The PDK used here is ASAP7 with modified .lib files: the timing, capacitance and power values were changed, while the .lef, .gds and wire RC files are unchanged. All results below are for the modified .lib, and differ from what the original PDK gives.

File: config.mk
export PLATFORM = asap7
export DESIGN_NAME = steer_sequencer
export DESIGN_NICKNAME = d
export VERILOG_FILES = /design/src/rtl/steer_pkg.sv /design/src/rtl/rr_arbiter4.sv /design/src/rtl/steer_sequencer.sv
export SDC_FILE = /design/constraint.sdc
export NUM_CORES = 1
export LEC_CHECK = 0
export BC_NLDM_LIB_FILES = /design/modified/asap7sc7p5t_AO_RVT_FF_nldm_211120.lib /design/modified/asap7sc7p5t_INVBUF_RVT_FF_nldm_220122.lib /design/modified/asap7sc7p5t_OA_RVT_FF_nldm_211120.lib /design/modified/asap7sc7p5t_SIMPLE_RVT_FF_nldm_211120.lib /design/modified/asap7sc7p5t_SEQ_RVT_FF_nldm_220123.lib
export BUFFER_PORTS_ARGS = -buffer_cell BUFx2_ASAP7_75t_R
export CAP_MARGIN = 15
export CORE_MARGIN = 2
export CORE_UTILIZATION = 50
export CORNER = BC
export CTS_CLUSTER_SIZE = 28
export DETAILED_ROUTE_END_ITERATION = 12
export GPL_TIMING_DRIVEN = 1
export PLACE_DENSITY = 0.75
export SLEW_MARGIN = 20
export SYNTH_ARGS = -nofsm -noshare
export SYNTH_HDL_FRONTEND = slang
export SYNTH_HIERARCHICAL = 1
export SYNTH_MINIMUM_KEEP_SIZE = 0
export SYNTH_SLANG_ARGS = --single-unit
File: constraint.sdc
# times in ps, capacitances in fF
create_clock -name clock -period 540 [get_ports clock]
set_input_delay 81 -clock clock [delete_from_list [all_inputs] [get_ports clock]]
set_output_delay 81 -clock clock [all_outputs]
set_load 5 [all_outputs]
File: src/rtl/steer_pkg.sv
// Shared definitions for the swerve steering sequencer: sizes, move tolerance,
// FSM state encoding and the unsigned angle distance helper.
package steer_pkg;

  localparam int NUM_WHEELS = 4;
  localparam int ANGLE_W    = 12;

  localparam logic [ANGLE_W:0] TOLERANCE = 13'd2;

  typedef enum logic [2:0] {
    ST_IDLE,
    ST_ARB,
    ST_SETTLE,
    ST_WAIT,
    ST_DONE,
    ST_ABORT
  } state_e;

  // Straight magnitude of the difference; 4095 and 0 are far apart, not neighbours.
  function automatic logic [ANGLE_W:0] abs_diff(input logic [ANGLE_W-1:0] a,
                                                input logic [ANGLE_W-1:0] b);
    logic [ANGLE_W:0] ea;
    logic [ANGLE_W:0] eb;
    ea = {1'b0, a};
    eb = {1'b0, b};
    return (ea >= eb) ? (ea - eb) : (eb - ea);
  endfunction

endpackage

File: src/rtl/rr_arbiter4.sv
// Combinational round-robin pick among four requesters, starting the search
// at the pointer and wrapping past wheel 3 back to wheel 0.
module rr_arbiter4 (
  input  logic [3:0] req_i,
  input  logic [1:0] ptr_i,
  output logic [3:0] gnt_o,
  output logic [1:0] gnt_idx_o,
  output logic       any_req_o
);

  logic [1:0] idx;
  logic       found;

  always_comb begin
    gnt_o     = '0;
    gnt_idx_o = '0;
    any_req_o = |req_i;
    idx       = '0;
    found     = 1'b0;
    for (int i = 0; i < 4; i++) begin
      idx = ptr_i + 2'(i);
      if (!found && req_i[idx]) begin
        found      = 1'b1;
        gnt_idx_o  = idx;
        gnt_o[idx] = 1'b1;
      end
    end
  end

endmodule

File: src/rtl/steer_sequencer.sv
// Time-shares one angle_to_pwm engine among the swerve wheels: latches per-wheel
// targets, grants pending wheels round-robin, launches the engine and supervises it.
module steer_sequencer
  import steer_pkg::*;
#(
  parameter logic [23:0] TIMEOUT_CYCLES = 24'd5_000_000,
  parameter int unsigned SETTLE_CYCLES  = 2
) (
  input  logic                          clock,
  input  logic                          reset,
  input  logic                          cmd_valid,
  input  logic [1:0]                    cmd_wheel,
  input  logic [ANGLE_W-1:0]            cmd_angle,
  input  logic [NUM_WHEELS*ANGLE_W-1:0] enc_angle,
  input  logic                          angle_done,
  input  logic                          err_clear,
  output logic [ANGLE_W-1:0]            target_angle,
  output logic [ANGLE_W-1:0]            current_angle,
  output logic                          angle_update,
  output logic                          engine_rst_n,
  output logic [1:0]                    sel_wheel,
  output logic                          busy,
  output logic                          done_pulse,
  output logic [1:0]                    done_wheel,
  output logic [NUM_WHEELS-1:0]         err_timeout
);

  localparam logic [7:0] SETTLE_LAST = 8'(SETTLE_CYCLES);

  state_e                  state_q, state_d;
  logic [NUM_WHEELS-1:0]   pending_q, pending_d;
  logic [ANGLE_W-1:0]      targets_q [NUM_WHEELS];
  logic [ANGLE_W-1:0]      target_q, target_d;
  logic [1:0]              sel_q, sel_d;
  logic [1:0]              rr_ptr_q, rr_ptr_d;
  logic [7:0]              settle_cnt_q, settle_cnt_d;
  logic [23:0]             tmo_cnt_q, tmo_cnt_d;
  logic                    abort_cnt_q, abort_cnt_d;
  logic                    update_q, update_d;
  logic [NUM_WHEELS-1:0]   err_q, err_d;

  logic [3:0]              gnt;
  logic [1:0]              gnt_idx;
  logic                    any_req;
  logic [ANGLE_W:0]        delta;

  rr_arbiter4 u_arb (
    .req_i     (pending_q),
    .ptr_i     (rr_ptr_q),
    .gnt_o     (gnt),
    .gnt_idx_o (gnt_idx),
    .any_req_o (any_req)
  );

  // The select is registered, so the engine sees a glitch-free encoder slice.
  always_comb begin
    current_angle = enc_angle[ANGLE_W*sel_q +: ANGLE_W];
  end

  assign delta = abs_diff(target_q, current_angle);

  always_comb begin
    state_d      = state_q;
    pending_d    = pending_q;
    target_d     = target_q;
    sel_d        = sel_q;
    rr_ptr_d     = rr_ptr_q;
    settle_cnt_d = settle_cnt_q;
    tmo_cnt_d    = tmo_cnt_q;
    abort_cnt_d  = abort_cnt_q;
    update_d     = 1'b0;
    err_d        = err_clear ? '0 : err_q;

    unique case (state_q)
      ST_IDLE: begin
        if (any_req) state_d = ST_ARB;
      end
      ST_ARB: begin
        if (any_req) begin
          sel_d        = gnt_idx;
          target_d     = targets_q[gnt_idx];
          pending_d    = pending_q & ~gnt;
          settle_cnt_d = '0;
          state_d      = ST_SETTLE;
        end else begin
          state_d = ST_IDLE;
        end
      end
      ST_SETTLE: begin
        if (settle_cnt_q == SETTLE_LAST) begin
          if (delta <= TOLERANCE) begin
            state_d = ST_DONE;
          end else begin
            update_d  = 1'b1;
            tmo_cnt_d = '0;
            state_d   = ST_WAIT;
          end
        end else begin
          settle_cnt_d = settle_cnt_q + 8'd1;
        end
      end
      ST_WAIT: begin
        // A completion arriving on the expiry cycle still counts as success.
        if (angle_done) begin
          state_d = ST_DONE;
        end else if (tmo_cnt_q == TIMEOUT_CYCLES - 24'd1) begin
          err_d[sel_q] = 1'b1;
          abort_cnt_d  = 1'b0;
          state_d      = ST_ABORT;
        end else begin
          tmo_cnt_d = tmo_cnt_q + 24'd1;
        end
      end
      ST_ABORT: begin
        if (abort_cnt_q) state_d = ST_IDLE;
        else             abort_cnt_d = 1'b1;
      end
      ST_DONE: begin
        rr_ptr_d = sel_q + 2'd1;
        state_d  = ST_IDLE;
      end
      default: state_d = ST_IDLE;
    endcase

    // A fresh command re-pends its wheel even if it was just granted.
    if (cmd_valid) pending_d[cmd_wheel] = 1'b1;
  end

  always_ff @(posedge clock or posedge reset) begin
    if (reset) begin
      state_q      <= ST_IDLE;
      pending_q    <= '0;
      target_q     <= '0;
      sel_q        <= '0;
      rr_ptr_q     <= '0;
      settle_cnt_q <= '0;
      tmo_cnt_q    <= '0;
      abort_cnt_q  <= 1'b0;
      update_q     <= 1'b0;
      err_q        <= '0;
      for (int i = 0; i < NUM_WHEELS; i++) targets_q[i] <= '0;
    end else begin
      state_q      <= state_d;
      pending_q    <= pending_d;
      target_q     <= target_d;
      sel_q        <= sel_d;
      rr_ptr_q     <= rr_ptr_d;
      settle_cnt_q <= settle_cnt_d;
      tmo_cnt_q    <= tmo_cnt_d;
      abort_cnt_q  <= abort_cnt_d;
      update_q     <= update_d;
      err_q        <= err_d;
      if (cmd_valid) targets_q[cmd_wheel] <= cmd_angle;
    end
  end

  assign target_angle = target_q;
  assign angle_update = update_q;
  assign engine_rst_n = (state_q != ST_ABORT);
  assign sel_wheel    = sel_q;
  assign busy         = (state_q != ST_IDLE);
  assign done_pulse   = (state_q == ST_DONE);
  assign done_wheel   = sel_q;
  assign err_timeout  = err_q;

endmodule

File: asap7_excerpts/config.mk
# Excerpt of asap7/config.mk
# The design's config.mk overrides what is set with ?=.
export DONT_USE_CELLS          = *x1p*_ASAP7* *xp*_ASAP7*
export DONT_USE_CELLS          += SDF* ICG*
export IO_PLACER_H             ?= M4
export IO_PLACER_V             ?= M5
export PLACE_DENSITY ?= 0.60
export MIN_ROUTING_LAYER       ?= M2
export MIN_CLK_ROUTING_LAYER   ?= M4
export MAX_ROUTING_LAYER       ?= M7
File: asap7_excerpts/tech.lef
# Excerpt of asap7/lef/asap7_tech_1x_201209.lef
LAYER M2
  TYPE ROUTING ;
  DIRECTION HORIZONTAL ;
  WIDTH 0.018 ;
  PITCH 0.045 0.036 ;
END M2
LAYER M3
  TYPE ROUTING ;
  DIRECTION VERTICAL ;
  PITCH 0.036 ;
  WIDTH 0.018 ;
END M3
LAYER M4
  TYPE ROUTING ;
  DIRECTION HORIZONTAL ;
  PITCH 0.048 ;
  WIDTH 0.024 ;
END M4
LAYER M5
  TYPE ROUTING ;
  DIRECTION VERTICAL ;
  PITCH 0.048 ;
  WIDTH 0.024 ;
END M5
LAYER M6
  TYPE ROUTING ;
  DIRECTION HORIZONTAL ;
  PITCH 0.064 ;
  WIDTH 0.032 ;
END M6
LAYER M7
  TYPE ROUTING ;
  DIRECTION VERTICAL ;
  PITCH 0.064 ;
  WIDTH 0.032 ;
  TYPE ROUTING ;
  DIRECTION VERTICAL ;
END M7
# Excerpt of asap7/lef/asap7sc7p5t_28_R_1x_220121a.lef
SITE asap7sc7p5t
  CLASS CORE ;
  SIZE 0.054 BY 0.270 ;
END asap7sc7p5t
File: asap7_excerpts/setRC.tcl
# Excerpt of asap7/setRC.tcl
# Resistance in kohm and capacitance in fF, per um of wire. Final timing uses extracted values instead.
set_layer_rc -layer M2 -resistance 4.62311E-02 -capacitance 1.84542E-01
set_layer_rc -layer M3 -resistance 3.63251E-02 -capacitance 1.53955E-01
set_layer_rc -layer M4 -resistance 2.03083E-02 -capacitance 1.89434E-01
set_layer_rc -layer M5 -resistance 1.93005E-02 -capacitance 1.71593E-01
set_layer_rc -layer M6 -resistance 1.18619E-02 -capacitance 1.76146E-01
set_layer_rc -layer M7 -resistance 1.25311E-02 -capacitance 1.47030E-01
set_wire_rc -signal -resistance 3.23151E-02 -capacitance 1.73323E-01
set_wire_rc -clock -resistance 5.13971E-02 -capacitance 1.44549E-01
File: asap7_excerpts/modified/cells.lib
/* modified .lib (not the original values) */
/* Excerpt of the modified library that the flow read. It holds, for a selection of cell families,
   the type with the most total area after synthesis. It also covers part of the worst setup path
   after layout. Delay tables are given for some arcs of that path, cut to the rows and columns near
   its slews and loads. Of an arc's conditions, only those that set its delay on the path are kept.
   The other tables are samples, cut to their first index points. Units and nominal conditions, the
   same in each file, are given once. Other cells, attributes and tables are omitted. */
/* /design/modified/asap7sc7p5t_AO_RVT_FF_nldm_211120.lib (modified) */
library (asap7sc7p5t_AO_RVT_FF_nldm_211120) {
  delay_model : table_lookup;
  capacitive_load_unit (1,ff);
  leakage_power_unit : "1pW";
  time_unit : "1ps";
  voltage_unit : "1V";
  input_threshold_pct_fall : 50;
  input_threshold_pct_rise : 50;
  nom_voltage : 0.77;
  output_threshold_pct_fall : 50;
  output_threshold_pct_rise : 50;
  slew_lower_threshold_pct_fall : 10;
  slew_lower_threshold_pct_rise : 10;
  slew_upper_threshold_pct_fall : 90;
  slew_upper_threshold_pct_rise : 90;
  lu_table_template (delay_template_7x7_x1) {
    variable_1 : input_net_transition;
    variable_2 : total_output_net_capacitance;
  }
  cell (AO21x1_ASAP7_75t_R) {
    area : 0.08748;
    leakage_power () {
      value : 41.0076;
    }
    pin (Y) {
      direction : output;
      function : "(A1 * A2) + (B)";
      max_capacitance : 46.08;
    }
    pin (A1) {
      direction : input;
      capacitance : 0.427806;
      rise_capacitance : 0.427806;
      fall_capacitance : 0.422002;
    }
    pin (A2) {
      direction : input;
      capacitance : 0.437579;
      rise_capacitance : 0.437579;
      fall_capacitance : 0.437461;
    }
    pin (B) {
      direction : input;
      capacitance : 0.437779;
      rise_capacitance : 0.432504;
      fall_capacitance : 0.437779;
    }
  }
  cell (AO31x2_ASAP7_75t_R) {
    area : 0.23328;
    pin (Y) {
      direction : output;
      function : "(A1 * A2 * A3) + (B)";
      max_capacitance : 92.16;
      timing () {
        related_pin : "A1";
        timing_sense : positive_unate;
        timing_type : combinational;
        cell_rise (delay_template_7x7_x1) {
          index_1 ("20, 40");
          index_2 ("1.44, 2.88");
          values ( \
            "21.3595, 24.1961", \
            "25.2986, 28.1767" \
          );
        }
      }
    }
    pin (A1) {
      direction : input;
      capacitance : 0.853261;
      rise_capacitance : 0.841966;
      fall_capacitance : 0.853261;
    }
    pin (A2) {
      direction : input;
      capacitance : 0.798792;
      rise_capacitance : 0.798792;
      fall_capacitance : 0.797661;
    }
    pin (A3) {
      direction : input;
      capacitance : 0.791844;
      rise_capacitance : 0.791844;
      fall_capacitance : 0.790761;
    }
    pin (B) {
      direction : input;
      capacitance : 0.68722;
      rise_capacitance : 0.68722;
      fall_capacitance : 0.68675;
    }
  }
}
/* /design/modified/asap7sc7p5t_INVBUF_RVT_FF_nldm_220122.lib (modified) */
library (asap7sc7p5t_INVBUF_RVT_FF_nldm_211120) {
  lu_table_template (delay_template_7x7_x1) {
    variable_1 : input_net_transition;
    variable_2 : total_output_net_capacitance;
  }
  cell (BUFx2_ASAP7_75t_R) {
    area : 0.0729;
    leakage_power () {
      value : 36.531;
    }
    pin (Y) {
      direction : output;
      function : "A";
      max_capacitance : 92.16;
      timing () {
        related_pin : "A";
        timing_sense : positive_unate;
        timing_type : combinational;
        cell_rise (delay_template_7x7_x1) {
          index_1 ("5, 10");
          index_2 ("1.44, 2.88, 5.76");
          values ( \
            "8.46978, 9.99623, 12.703", \
            "9.4875, 11.0101, 13.7184" \
          );
        }
      }
    }
    pin (A) {
      direction : input;
      capacitance : 0.41547;
      rise_capacitance : 0.41547;
      fall_capacitance : 0.415228;
    }
  }
  cell (INVx1_ASAP7_75t_R) {
    area : 0.04374;
    leakage_power () {
      value : 13.0465;
    }
    pin (Y) {
      direction : output;
      function : "!A";
      max_capacitance : 46.08;
    }
    pin (A) {
      direction : input;
      capacitance : 0.670042;
      rise_capacitance : 0.670004;
      fall_capacitance : 0.670042;
    }
  }
  cell (INVx3_ASAP7_75t_R) {
    area : 0.0729;
    pin (Y) {
      direction : output;
      function : "!A";
      max_capacitance : 92.16;
      timing () {
        related_pin : "A";
        timing_sense : negative_unate;
        timing_type : combinational;
        cell_rise (delay_template_7x7_x1) {
          index_1 ("10, 20, 40");
          index_2 ("2.88, 5.76, 11.52");
          values ( \
            "7.46123, 10.252, 15.6076", \
            "9.75484, 13.4156, 19.0941", \
            "13.0408, 17.967, 25.4248" \
          );
        }
      }
    }
    pin (A) {
      direction : input;
      capacitance : 1.92026;
      rise_capacitance : 1.9195;
      fall_capacitance : 1.92026;
    }
  }
}
/* /design/modified/asap7sc7p5t_OA_RVT_FF_nldm_211120.lib (modified) */
library (asap7sc7p5t_OA_RVT_FF_nldm_211120) {
  lu_table_template (delay_template_7x7_x1) {
    variable_1 : input_net_transition;
    variable_2 : total_output_net_capacitance;
  }
  power_lut_template (power_template_7x7_x1) {
    variable_1 : input_transition_time;
    variable_2 : total_output_net_capacitance;
  }
  cell (OA211x2_ASAP7_75t_R) {
    area : 0.11664;
    pin (Y) {
      direction : output;
      function : "(A1 * B * C) + (A2 * B * C)";
      max_capacitance : 92.16;
      timing () {
        related_pin : "B";
        timing_sense : positive_unate;
        timing_type : combinational;
        when : "(A1 * A2 * C)";
        cell_fall (delay_template_7x7_x1) {
          index_1 ("10, 20, 40");
          index_2 ("1.44, 2.88, 5.76");
          values ( \
            "26.6114, 29.4295, 33.9214", \
            "29.6766, 32.4987, 36.9924", \
            "36.4975, 39.2879, 43.7762" \
          );
        }
      }
    }
    pin (A1) {
      direction : input;
      capacitance : 0.481638;
      rise_capacitance : 0.477609;
      fall_capacitance : 0.481638;
    }
    pin (A2) {
      direction : input;
      capacitance : 0.507673;
      rise_capacitance : 0.50736;
      fall_capacitance : 0.507673;
    }
    pin (B) {
      direction : input;
      capacitance : 0.388945;
      rise_capacitance : 0.388945;
      fall_capacitance : 0.382959;
    }
    pin (C) {
      direction : input;
      capacitance : 0.398062;
      rise_capacitance : 0.398062;
      fall_capacitance : 0.390836;
    }
  }
  cell (OA21x2_ASAP7_75t_R) {
    area : 0.10206;
    leakage_power () {
      value : 66.3001;
    }
    pin (Y) {
      direction : output;
      function : "(A1 * B) + (A2 * B)";
      max_capacitance : 92.16;
      internal_power () {
        related_pin : "B";
        when : "(!A1 * A2)";
        rise_power (power_template_7x7_x1) {
          index_1 ("5, 10");
          index_2 ("1.44, 2.88");
          values ( \
            "0.232155, 0.242899", \
            "0.225847, 0.235877" \
          );
        }
      }
    }
    pin (A1) {
      direction : input;
      capacitance : 0.550338;
      rise_capacitance : 0.543007;
      fall_capacitance : 0.550338;
    }
    pin (A2) {
      direction : input;
      capacitance : 0.577156;
      rise_capacitance : 0.577156;
      fall_capacitance : 0.577095;
    }
    pin (B) {
      direction : input;
      capacitance : 0.566326;
      rise_capacitance : 0.566326;
      fall_capacitance : 0.560034;
    }
  }
}
/* /design/modified/asap7sc7p5t_SIMPLE_RVT_FF_nldm_211120.lib (modified) */
library (asap7sc7p5t_SIMPLE_RVT_FF_nldm_250407) {
  lu_table_template (delay_template_7x7) {
    variable_1 : input_net_transition;
    variable_2 : total_output_net_capacitance;
  }
  power_lut_template (power_template_7x7) {
    variable_1 : input_transition_time;
    variable_2 : total_output_net_capacitance;
  }
  cell (AND2x2_ASAP7_75t_R) {
    area : 0.08748;
    cell_leakage_power : 63.0588;
    leakage_power () {
      value : 63.0588;
    }
    pin (Y) {
      direction : output;
      function : "(A * B)";
      max_capacitance : 92.16;
      timing () {
        related_pin : "A";
        timing_sense : positive_unate;
        timing_type : combinational;
        cell_rise (delay_template_7x7) {
          index_1 ("5, 10, 20");
          index_2 ("1.44, 2.88");
          values ( \
            "9.23567, 10.8171", \
            "9.85213, 11.432", \
            "10.9523, 12.5406" \
          );
        }
      }
    }
    pin (A) {
      direction : input;
      capacitance : 0.441111;
      rise_capacitance : 0.441111;
      fall_capacitance : 0.432304;
    }
    pin (B) {
      direction : input;
      capacitance : 0.450069;
      rise_capacitance : 0.449388;
      fall_capacitance : 0.450069;
    }
  }
  cell (MAJx2_ASAP7_75t_R) {
    area : 0.13122;
    cell_leakage_power : 70.163;
    leakage_power () {
      value : 70.163;
    }
    pin (Y) {
      direction : output;
      function : "(A * B) + (A * C) + (B * C)";
      max_capacitance : 92.16;
      timing () {
        related_pin : "A";
        timing_sense : positive_unate;
        timing_type : combinational;
        cell_rise (delay_template_7x7) {
          index_1 ("5, 10");
          index_2 ("1.44, 2.88");
          values ( \
            "13.0617, 15.0825", \
            "14.1969, 16.2146" \
          );
        }
      }
    }
    pin (A) {
      direction : input;
      capacitance : 0.534672;
      rise_capacitance : 0.534672;
      fall_capacitance : 0.534424;
    }
    pin (B) {
      direction : input;
      capacitance : 1.01307;
      rise_capacitance : 1.00412;
      fall_capacitance : 1.01307;
    }
    pin (C) {
      direction : input;
      capacitance : 0.872419;
      rise_capacitance : 0.870353;
      fall_capacitance : 0.872419;
    }
  }
  cell (NAND2x1_ASAP7_75t_R) {
    area : 0.08748;
    cell_leakage_power : 32.13;
    leakage_power () {
      value : 32.13;
    }
    pin (Y) {
      direction : output;
      function : "(!A) + (!B)";
      max_capacitance : 46.08;
      timing () {
        related_pin : "A";
        timing_sense : negative_unate;
        timing_type : combinational;
        cell_fall (delay_template_7x7) {
          index_1 ("80, 160, 320");
          index_2 ("0.72, 1.44");
          values ( \
            "10.5502, 14.0623", \
            "10.1851, 15.1491", \
            "6.57312, 13.4449" \
          );
        }
      }
      internal_power () {
        related_pin : "B";
        rise_power (power_template_7x7) {
          index_1 ("5, 10");
          index_2 ("0.72, 1.44, 2.88");
          values ( \
            "0.202014, 0.220866, 0.238116", \
            "0.184248, 0.200605, 0.21963" \
          );
        }
      }
    }
    pin (A) {
      direction : input;
      capacitance : 0.852394;
      rise_capacitance : 0.852394;
      fall_capacitance : 0.825795;
    }
    pin (B) {
      direction : input;
      capacitance : 0.853634;
      rise_capacitance : 0.852363;
      fall_capacitance : 0.853634;
    }
  }
  cell (NOR2x1_ASAP7_75t_R) {
    area : 0.08748;
    cell_leakage_power : 33.4872;
    leakage_power () {
      value : 33.4872;
    }
    pin (Y) {
      direction : output;
      function : "(!A * !B)";
      max_capacitance : 46.08;
      timing () {
        related_pin : "A";
        timing_sense : negative_unate;
        timing_type : combinational;
        cell_rise (delay_template_7x7) {
          index_1 ("5, 10, 20");
          index_2 ("0.72, 1.44, 2.88");
          values ( \
            "5.49154, 7.02048, 10.0109", \
            "6.47794, 8.05568, 11.061", \
            "7.74874, 9.62984, 12.9693" \
          );
        }
      }
    }
    pin (A) {
      direction : input;
      capacitance : 0.99139;
      rise_capacitance : 0.958003;
      fall_capacitance : 0.99139;
    }
    pin (B) {
      direction : input;
      capacitance : 1.00481;
      rise_capacitance : 1.00481;
      fall_capacitance : 1.00303;
    }
  }
  cell (OR3x1_ASAP7_75t_R) {
    area : 0.08748;
    cell_leakage_power : 59.7015;
    leakage_power () {
      value : 59.7015;
    }
    pin (Y) {
      direction : output;
      function : "(A) + (B) + (C)";
      max_capacitance : 46.08;
    }
    pin (A) {
      direction : input;
      capacitance : 0.607936;
      rise_capacitance : 0.607936;
      fall_capacitance : 0.606794;
    }
    pin (B) {
      direction : input;
      capacitance : 0.570264;
      rise_capacitance : 0.559358;
      fall_capacitance : 0.570264;
    }
    pin (C) {
      direction : input;
      capacitance : 0.601029;
      rise_capacitance : 0.588842;
      fall_capacitance : 0.601029;
    }
  }
  cell (OR5x1_ASAP7_75t_R) {
    area : 0.11664;
    pin (Y) {
      direction : output;
      function : "(A) + (B) + (C) + (D) + (E)";
      max_capacitance : 46.08;
      timing () {
        related_pin : "A";
        timing_sense : positive_unate;
        timing_type : combinational;
        cell_fall (delay_template_7x7) {
          index_1 ("10, 20");
          index_2 ("2.88, 5.76, 11.52");
          values ( \
            "21.8577, 27.3009, 36.73", \
            "23.4564, 28.8971, 38.3167" \
          );
        }
      }
    }
    pin (A) {
      direction : input;
      capacitance : 0.527626;
      rise_capacitance : 0.527626;
      fall_capacitance : 0.525855;
    }
    pin (B) {
      direction : input;
      capacitance : 0.485905;
      rise_capacitance : 0.475308;
      fall_capacitance : 0.485905;
    }
    pin (C) {
      direction : input;
      capacitance : 0.484041;
      rise_capacitance : 0.47293;
      fall_capacitance : 0.484041;
    }
    pin (D) {
      direction : input;
      capacitance : 0.484418;
      rise_capacitance : 0.472445;
      fall_capacitance : 0.484418;
    }
    pin (E) {
      direction : input;
      capacitance : 0.522334;
      rise_capacitance : 0.509597;
      fall_capacitance : 0.522334;
    }
  }
  cell (TIEHIx1_ASAP7_75t_R) {
    area : 0.04374;
    cell_leakage_power : 0.717822;
    leakage_power () {
      value : 0.717822;
    }
    pin (H) {
      direction : output;
      function : "1";
    }
  }
  cell (XNOR2x2_ASAP7_75t_R) {
    area : 0.16038;
    cell_leakage_power : 92.619;
    leakage_power () {
      value : 92.619;
    }
    pin (Y) {
      direction : output;
      function : "(A * B) + (!A * !B)";
      max_capacitance : 92.16;
      timing () {
        related_pin : "B";
        timing_sense : non_unate;
        timing_type : combinational;
        cell_rise (delay_template_7x7) {
          index_1 ("5, 10, 20");
          index_2 ("5.76, 11.52");
          values ( \
            "27.9463, 36.0715", \
            "29.4851, 37.6113", \
            "32.2529, 40.3802" \
          );
        }
      }
    }
    pin (A) {
      direction : input;
      capacitance : 0.963194;
      rise_capacitance : 0.957489;
      fall_capacitance : 0.963194;
    }
    pin (B) {
      direction : input;
      capacitance : 0.902763;
      rise_capacitance : 0.902763;
      fall_capacitance : 0.817213;
    }
  }
}
/* /design/modified/asap7sc7p5t_SEQ_RVT_FF_nldm_220123.lib (modified) */
library (asap7sc7p5t_SEQ_RVT_FF_nldm_220123) {
  lu_table_template (delay_template_7x7) {
    variable_1 : input_net_transition;
    variable_2 : total_output_net_capacitance;
  }
  power_lut_template (passive_power_template_7x1) {
    variable_1 : input_transition_time;
  }
  cell (DFFASRHQNx1_ASAP7_75t_R) {
    area : 0.37908;
    leakage_power () {
      value : 80.0818;
    }
    pin (QN) {
      direction : output;
      function : "IQN";
      max_capacitance : 46.08;
      timing () {
        related_pin : "CLK";
        timing_sense : non_unate;
        timing_type : rising_edge;
        cell_rise (delay_template_7x7) {
          index_1 ("10, 20");
          index_2 ("11.52, 23.04, 46.08");
          values ( \
            "56.2471, 79.5925, 125.735", \
            "58.3026, 81.6483, 127.801" \
          );
        }
      }
    }
    pin (CLK) {
      direction : input;
      capacitance : 0.523278;
      rise_capacitance : 0.523278;
      fall_capacitance : 0.523076;
      internal_power () {
        when : "(!D * !RESETN * !SETN * !QN)";
        rise_power (passive_power_template_7x1) {
          index_1 ("5, 10");
          values ( \
            "0.244185, 0.240652" \
          );
        }
      }
    }
    pin (D) {
      direction : input;
      capacitance : 0.648366;
      rise_capacitance : 0.648366;
      fall_capacitance : 0.645331;
    }
    pin (RESETN) {
      direction : input;
      capacitance : 0.835025;
      rise_capacitance : 0.835025;
      fall_capacitance : 0.832315;
    }
    pin (SETN) {
      direction : input;
      capacitance : 1.21104;
      rise_capacitance : 1.20859;
      fall_capacitance : 1.21104;
    }
    ff (IQN,IQNN) {
      clear : "!SETN";
      clocked_on : "CLK";
      next_state : "!D";
      preset : "!RESETN";
    }
  }
}
(results with the modified .lib)
After elaboration in Yosys (flattened, before gate mapping) --
Cells that the tools add are included.
Storage, ports and cells: flip-flop bits (word level) 109, input port bits 67, output and inout bits 36
Operators by class: $add $sub $neg 8, $mul 1, order comparisons 17, equality and inequality tests 18, shift-type cells 1, multiplexer cells 67, bitwise operators 9, reductions and logical operators 24
Operators with widths (number):
- two-way mux 24 bit | 4
- bitwise mux 48 bit | 1
- one-hot mux 24 bit (2 select lines) | 1
- indexed part select 48 x 7 -> 12 bit | 1
- two-way mux 4 bit | 11
- two-way mux 12 bit | 3
- subtractor 12 x 12 -> 13 bit | 2
- adder 24 x 1 -> 24 bit, second input constant | 1
- binary-select mux 12 bit (select 2 bit) | 1
- demux 12 bit (select 2 bit) | 1
- equality test 24 x 23 -> 1 bit, second input constant | 1
- bitwise OR 4 bit | 5
- less-than comparator 2 x 3 -> 1 bit, second input constant | 6
- two-way mux 1 bit | 18
- two-way mux 3 bit | 6
- inequality test 2 bit, second input constant | 9
- two-way mux 8 bit | 2
- one-hot mux 8 bit (2 select lines) | 1
- one-hot mux 3 bit (5 select lines) | 1
- <= comparator 13 x 2 -> 1 bit, second input constant | 1
- two-way mux 13 bit | 1
- demux 1 bit (select 2 bit) | 6
- >= comparator 12 bit | 1
- >= comparator 2 x 1 -> 1 bit, second input constant | 6
- other kinds (27) | 55

Longest topological paths before layout --
word-level depth 18, gate-level depth with buffers 18

Hierarchy --
Netlist, hierarchy kept.
By module, submodules not included:
- steer_sequencer | times used 1, cells each 924, area each 116.232 µm², sequential area each 41.320 µm²
- rr_arbiter4 | times used 1, cells each 36, area each 3.820 µm², sequential area each 0.000 µm²

Least setup slack after synthesis --
OpenSTA, ideal clock, no wires.
kind input to register, from input enc_angle[4], to register tmo_cnt_q[7], data arrival time 364.6 ps, setup slack 164.5 ps, stages 15, path buffers 3, cells stage by stage NAND2x1 > OA211x2 > BUFx2 > OA21x2 > AO211x2 > AO221x1 > AO221x1 > AO21x1 > AO32x1 > XOR2x2 > OR5x1 > AOI21x1 > BUFx3 > AO221x1 > BUFx3
On the way: word-level cells in the longest chain between the ends 6, elaborated cells between the ends (all ways) 8
RTL lines:
- from (decl) | line steer_sequencer.sv:14 | input logic [NUM_WHEELS*ANGLE_W-1:0] enc_angle,
- indexed part select 48 x 7 -> 12 bit (*) | line steer_sequencer.sv:57 | current_angle = enc_angle[ANGLE_W*sel_q +: ANGLE_W];
- subtractor 12 x 12 -> 13 bit / >= comparator 12 bit (equally long branches) | line steer_pkg.sv:26 | return (ea >= eb) ? (ea - eb) : (eb - ea);
- two-way mux 13 bit (*) | line steer_pkg.sv:26
- <= comparator 13 x 2 -> 1 bit (*) | line steer_sequencer.sv:91 | if (delta <= TOLERANCE) begin
- inequality test 2 bit (no line) (*)
- AND reduction 5 bit (no line) (*)
- to (signal assigned) | line steer_sequencer.sv:149 | tmo_cnt_q <= tmo_cnt_d;
- to (decl) | line steer_sequencer.sv:37 | logic [23:0] tmo_cnt_q, tmo_cnt_d;
Mark *: on every way between the ends. The rest lies on a longest branch, timed or not. A chain may end at the register's enable or synchronous reset.

Final worst setup path --
from register sel_q[1], in the netlist done_wheel[1], to register tmo_cnt_q[10]
On the way: word-level cells in the longest chain between the ends 7, elaborated cells between the ends (all ways) 9
RTL lines:
- from (decl) | line steer_sequencer.sv:34 | logic [1:0] sel_q, sel_d;
- from (signal assigned) | line steer_sequencer.sv:146 | sel_q <= sel_d;
- multiplier 2 x 2 -> 4 bit (*) | line steer_sequencer.sv:57
- indexed part select 48 x 7 -> 12 bit (*) | line steer_sequencer.sv:57
- subtractor 12 x 12 -> 13 bit / >= comparator 12 bit (equally long branches) | line steer_pkg.sv:26
- two-way mux 13 bit (*) | line steer_pkg.sv:26
- <= comparator 13 x 2 -> 1 bit (*) | line steer_sequencer.sv:91
- inequality test 2 bit (no line) (*)
- AND reduction 5 bit (no line) (*)
Marks and branches as above.

Cells and area after synthesis, for the excerpt's cell types --
Cells by type:
- DFFASRHQNx1 | number 109, area 41.320 µm²
- NAND2x1 | number 112, area 9.798 µm²
- OA21x2 | number 71, area 7.246 µm²
- OA211x2 | number 56, area 6.532 µm²
- AO21x1 | number 73, area 6.386 µm²
- INVx1 | number 119, area 5.205 µm²
- BUFx2 | number 62, area 4.520 µm²
- OR3x1 | number 45, area 3.937 µm²
- AND2x2 | number 43, area 3.762 µm²
- NOR2x1 | number 35, area 3.062 µm²
- XNOR2x2 | number 11, area 1.764 µm²
- MAJx2 | number 4, area 0.525 µm²
- AO31x2 | number 2, area 0.467 µm²
- OR5x1 | number 4, area 0.467 µm²
- INVx3 | number 2, area 0.146 µm²
- TIEHIx1 | number 1, area 0.044 µm²
- types not in the excerpt (27) | number 211, area 24.873 µm²
- all cells | number 960, area 120.052 µm²

Worst setup path after layout, arc by arc --
Extracted parasitics: loads include the wires, and delays are computed at the effective capacitance, not at the whole load.
Launch: kind register to register, clock arrival at the launching flip-flop 31.8 ps
Arcs:
- DFFASRHQNx1 | arc CLK to QN, edge in and out rise to rise, input wire delay 0.0 ps, input slew 17.6 ps, fanout 18, load 17.79 fF, arc delay 68.0 ps, arrival at the output 99.8 ps
- NAND2x1 | arc A to Y, edge in and out rise to fall, input wire delay 5.3 ps, input slew 92.6 ps, fanout 1, load 0.47 fF, arc delay 9.2 ps, arrival at the output 114.3 ps
- OA211x2 | arc B to Y, edge in and out fall to fall, input wire delay 0.0 ps, input slew 15.0 ps, fanout 1, load 0.58 fF, arc delay 26.5 ps, arrival at the output 140.8 ps
- AO21x1 | arc B to Y, edge in and out fall to fall, input wire delay 0.0 ps, input slew 9.0 ps, fanout 4, load 6.06 fF, arc delay 32.1 ps, arrival at the output 172.9 ps
- INVx3 | arc A to Y, edge in and out fall to rise, input wire delay 1.2 ps, input slew 38.6 ps, fanout 4, load 3.80 fF, arc delay 14.2 ps, arrival at the output 188.3 ps
- XNOR2x2 | arc B to Y, edge in and out rise to rise, input wire delay 0.4 ps, input slew 17.9 ps, fanout 9, load 6.12 fF, arc delay 31.9 ps, arrival at the output 220.6 ps
- AO31x2 | arc A1 to Y, edge in and out rise to rise, input wire delay 0.5 ps, input slew 24.4 ps, fanout 2, load 1.17 fF, arc delay 21.7 ps, arrival at the output 242.8 ps
- AOI22x1 | arc A1 to Y, edge in and out rise to fall, input wire delay 0.1 ps, input slew 9.8 ps, fanout 14, load 9.63 fF, arc delay 26.7 ps, arrival at the output 269.6 ps
- NAND2x1 | arc A to Y, edge in and out fall to rise, input wire delay 2.4 ps, input slew 58.3 ps, fanout 8, load 5.09 fF, arc delay 38.5 ps, arrival at the output 310.4 ps
- AO32x1 | arc A2 to Y, edge in and out rise to rise, input wire delay 0.1 ps, input slew 48.5 ps, fanout 1, load 1.05 fF, arc delay 27.5 ps, arrival at the output 338.1 ps
- XOR2x2 | arc B to Y, edge in and out rise to fall, input wire delay 0.1 ps, input slew 13.1 ps, fanout 2, load 1.83 fF, arc delay 22.4 ps, arrival at the output 360.5 ps
- OR5x1 | arc A to Y, edge in and out fall to fall, input wire delay 0.2 ps, input slew 10.1 ps, fanout 4, load 3.46 fF, arc delay 22.6 ps, arrival at the output 383.3 ps
- AOI21x1 | arc A2 to Y, edge in and out fall to rise, input wire delay 0.7 ps, input slew 17.4 ps, fanout 18, load 12.48 fF, arc delay 43.6 ps, arrival at the output 427.5 ps
- AO221x1 | arc A2 to Y, edge in and out rise to rise, input wire delay 3.4 ps, input slew 95.9 ps, fanout 1, load 0.72 fF, arc delay 36.0 ps, arrival at the output 467.0 ps
At the end point: data arrival time 467.0 ps, data required time 561.8 ps, setup slack 94.8 ps

(results with the modified .lib)
==> results.toml <==
[run_status]
outcome = "complete, no violations"

[power]
leakagePower_nw = 37.2
ir_drop_uv = 7680
p_total_mw = 2.07
pwr_density_cell_nw_per_um2 = 15600

[detailed_routing]
drc = 0
dr.pass1.iters = 4
vias = 9138
wl_um = 2610
wl_per_cell_um = 2.12
drtIter0Drc = 234
ant_nets = 0
viasPerCell = 7.42

[sta]
period_share = 0.824
fin_crit_ps = 445
rsz0062_at_grt = "no"
max-slew-margin-rel = 0.493
setup-tns-final_ps = 0
clock_skew_ps = 3.30
setup_violations = 0
hold_slack_ps = 29.9
finalHoldViolCount = 0
fin_ws_ps = 94.8
slew_viol_final = 0
tightest_slew_ps = 162
max_freq_ghz = 2.25

[logic_synthesis]
synth_top_area_share = 0.344
yosysSeqAreaShare = 0.344
syn_area_um2 = 120
synth_top_area_cell = "DFFASRHQNx1"
synth_top_cells_by_count = "INVx1, NAND2x1, DFFASRHQNx1"
syn_inst = 960
async_reset_ff_frac = 1.00
ys.flop_type = "DFFASRHQNx1"
synth_area_per_cell_um2 = 0.125
yosysWarnings = 33
synth.most_common_cell = "INVx1"
synthTopCellsByArea = "DFFASRHQNx1, NAND2x1, OA21x2"
synth-seq-cells = 109
yosys.cell_types.count = 43

[clock_network]
post-cts-setup-buffers = 0
cts_max_level = 3
clockBufferDepth = 2
clock-sinks = 109
cts_resized = 0
holdBufCountCts = 0
numCtsBuffers = 9
cts_root_buf = "BUFx4"
cts_tree = "built"
clock_latency_ps = 33
clk_pin_slew_ps = 18

[cells_and_area]
area_growth_pct = 10.4
fin_cells = 1231
drive_above_1_share = 0.319
n_antenna_cell = 0
post-route-util = 0.570
nNetsFinal = 1181
stdcell_area_um2 = 133

[floorplan]
initial_core_util = 0.516
core-area_um2 = 233
die_y_um = 19.5
die_width_um = 19.5
row_count = 56
io_pins = 103
die_area_um2 = 380

[setup_path]
critPathRequiredTime_ps = 562
cp-end-kind = "flip-flop"
reg2regPathDepth = 13
crit_path_start_kind = "flip-flop"
arrival_ps = 467
criticalPathCategory = "flip-flop to flip-flop"
cp_max_fo = 18

[job]
cap_violations = 0

[placed_design]
place_congestion = 0.566
io_buffers = 102
place_ws_ps = 90.0
place_inst = 1215
place_area_um2 = 130
dp_hpwl_um = 1970

[global_route]
grt_usage = 0.0798
gr-total-overflow = 0
grt_max_degree = 65
grt_pass1_vias = 8061
grt_pass1_wl_um = 4080

[hold_path]
min_path_type = "flip-flop to flip-flop"
hold-path-cell-count = 1
-- layer usage --
layer	GRT usage	routed length (µm)	up-vias
M7	0	0	-
M6	0	0	0
M5	0.0227	99	0
M4	0.0161	219	92
M3	0.162	1290	514
M2	0.188	995	5045
M1	-	-	3487
-- flip-flops by register name, summed over array words and instances (netlist names), 2 cells and up --
register      cells
settle_cnt_q      8
tmo_cnt_q        24
pending_q         4
rr_ptr_q          2
target_angle     12
done_wheel        2
targets_q        48
err_timeout       4
state_q           3
-- worst max-delay path: stages (launching register included) --
cell,delay [ps]
DFFASRHQNx1,68
NAND2x1,9
OA211x2,26
AO21x1,32
INVx3,14
XNOR2x2,32
AO31x2,22
AOI22x1,27
NAND2x1,38
AO32x1,28
XOR2x2,22
OR5x1,23
AOI21x1,44
AO221x1,36
-- cell families after synthesis --
group	share of synthesized area
adders and majority gates	0.00437
AOI/OAI and AO/OA	0.281
buffers and inverters	0.0956
DFF	0.344
and+or+nand+nor	0.256
xor gates and xnor gates	0.0187
other	0.000364
-- layout by cell type (no fill, tap or decap), types with 4 or more instances in the layout --
| master | count |
|---|---|
| OR3x1 | 45 |
| OR5x1 | 4 |
| BUFx3 | 5 |
| OA31x2 | 4 |
| BUFx4 | 9 |
| NOR2x1 | 35 |
| TIEHIx1 | 109 |
| XNOR2x2 | 11 |
| DFFASRHQNx1 | 109 |
| OAI21x1 | 25 |
| AND3x1 | 33 |
| AND5x1 | 8 |
| NOR3x1 | 5 |
| AO221x1 | 8 |
| MAJx2 | 4 |
| AND2x2 | 43 |
| BUFx2 | 102 |
| AO211x2 | 4 |
| NAND2x1 | 112 |
| AO21x1 | 73 |
| AOI211x1 | 4 |
| AND4x1 | 12 |
| AOI21x1 | 22 |
| AOI22x1 | 9 |
| OR4x1 | 16 |
| INVx1 | 118 |
| OA211x2 | 56 |
| OR2x2 | 24 |
| OA21x2 | 71 |
| AO32x1 | 9 |
-- where the power goes --
group	internal, mW	total (mW)	switching, mW
logic	0.755	1.56	0.808
registers	0.262	0.343	0.0817
clock network	0.0494	0.167	0.118
total	1.07	2.07	1.01
-- area by class of cell --
cell class	instances	area, µm²
fillers	1257	100
multi-input cells	654	67.2
flip-flops and latches	109	41.3
repair buffers	107	7.87
inverters	124	5.66
tie cells	109	4.77
well taps	112	3.27
clock inverters	7	1.55
clock buffers	9	0.919
-- worst paths after layout --
path,start,end,slack [ps]
worst min register to register,abort_cnt_q$_DFFE_PP0P_,abort_cnt_q$_DFFE_PP0P_,30
worst min-delay path,abort_cnt_q$_DFFE_PP0P_,abort_cnt_q$_DFFE_PP0P_,30
max in group asynchronous,reset,angle_update$_DFF_PP0_,366
worst max-delay path,done_wheel[1]$_DFFE_PP0P_,tmo_cnt_q[10]$_DFFE_PP0P_,95
worst max register to register,done_wheel[1]$_DFFE_PP0P_,tmo_cnt_q[10]$_DFFE_PP0P_,95
min in group asynchronous,reset,targets_q[12]$_DFFE_PP0P_,87
Power figures use the tool's default switching activity.
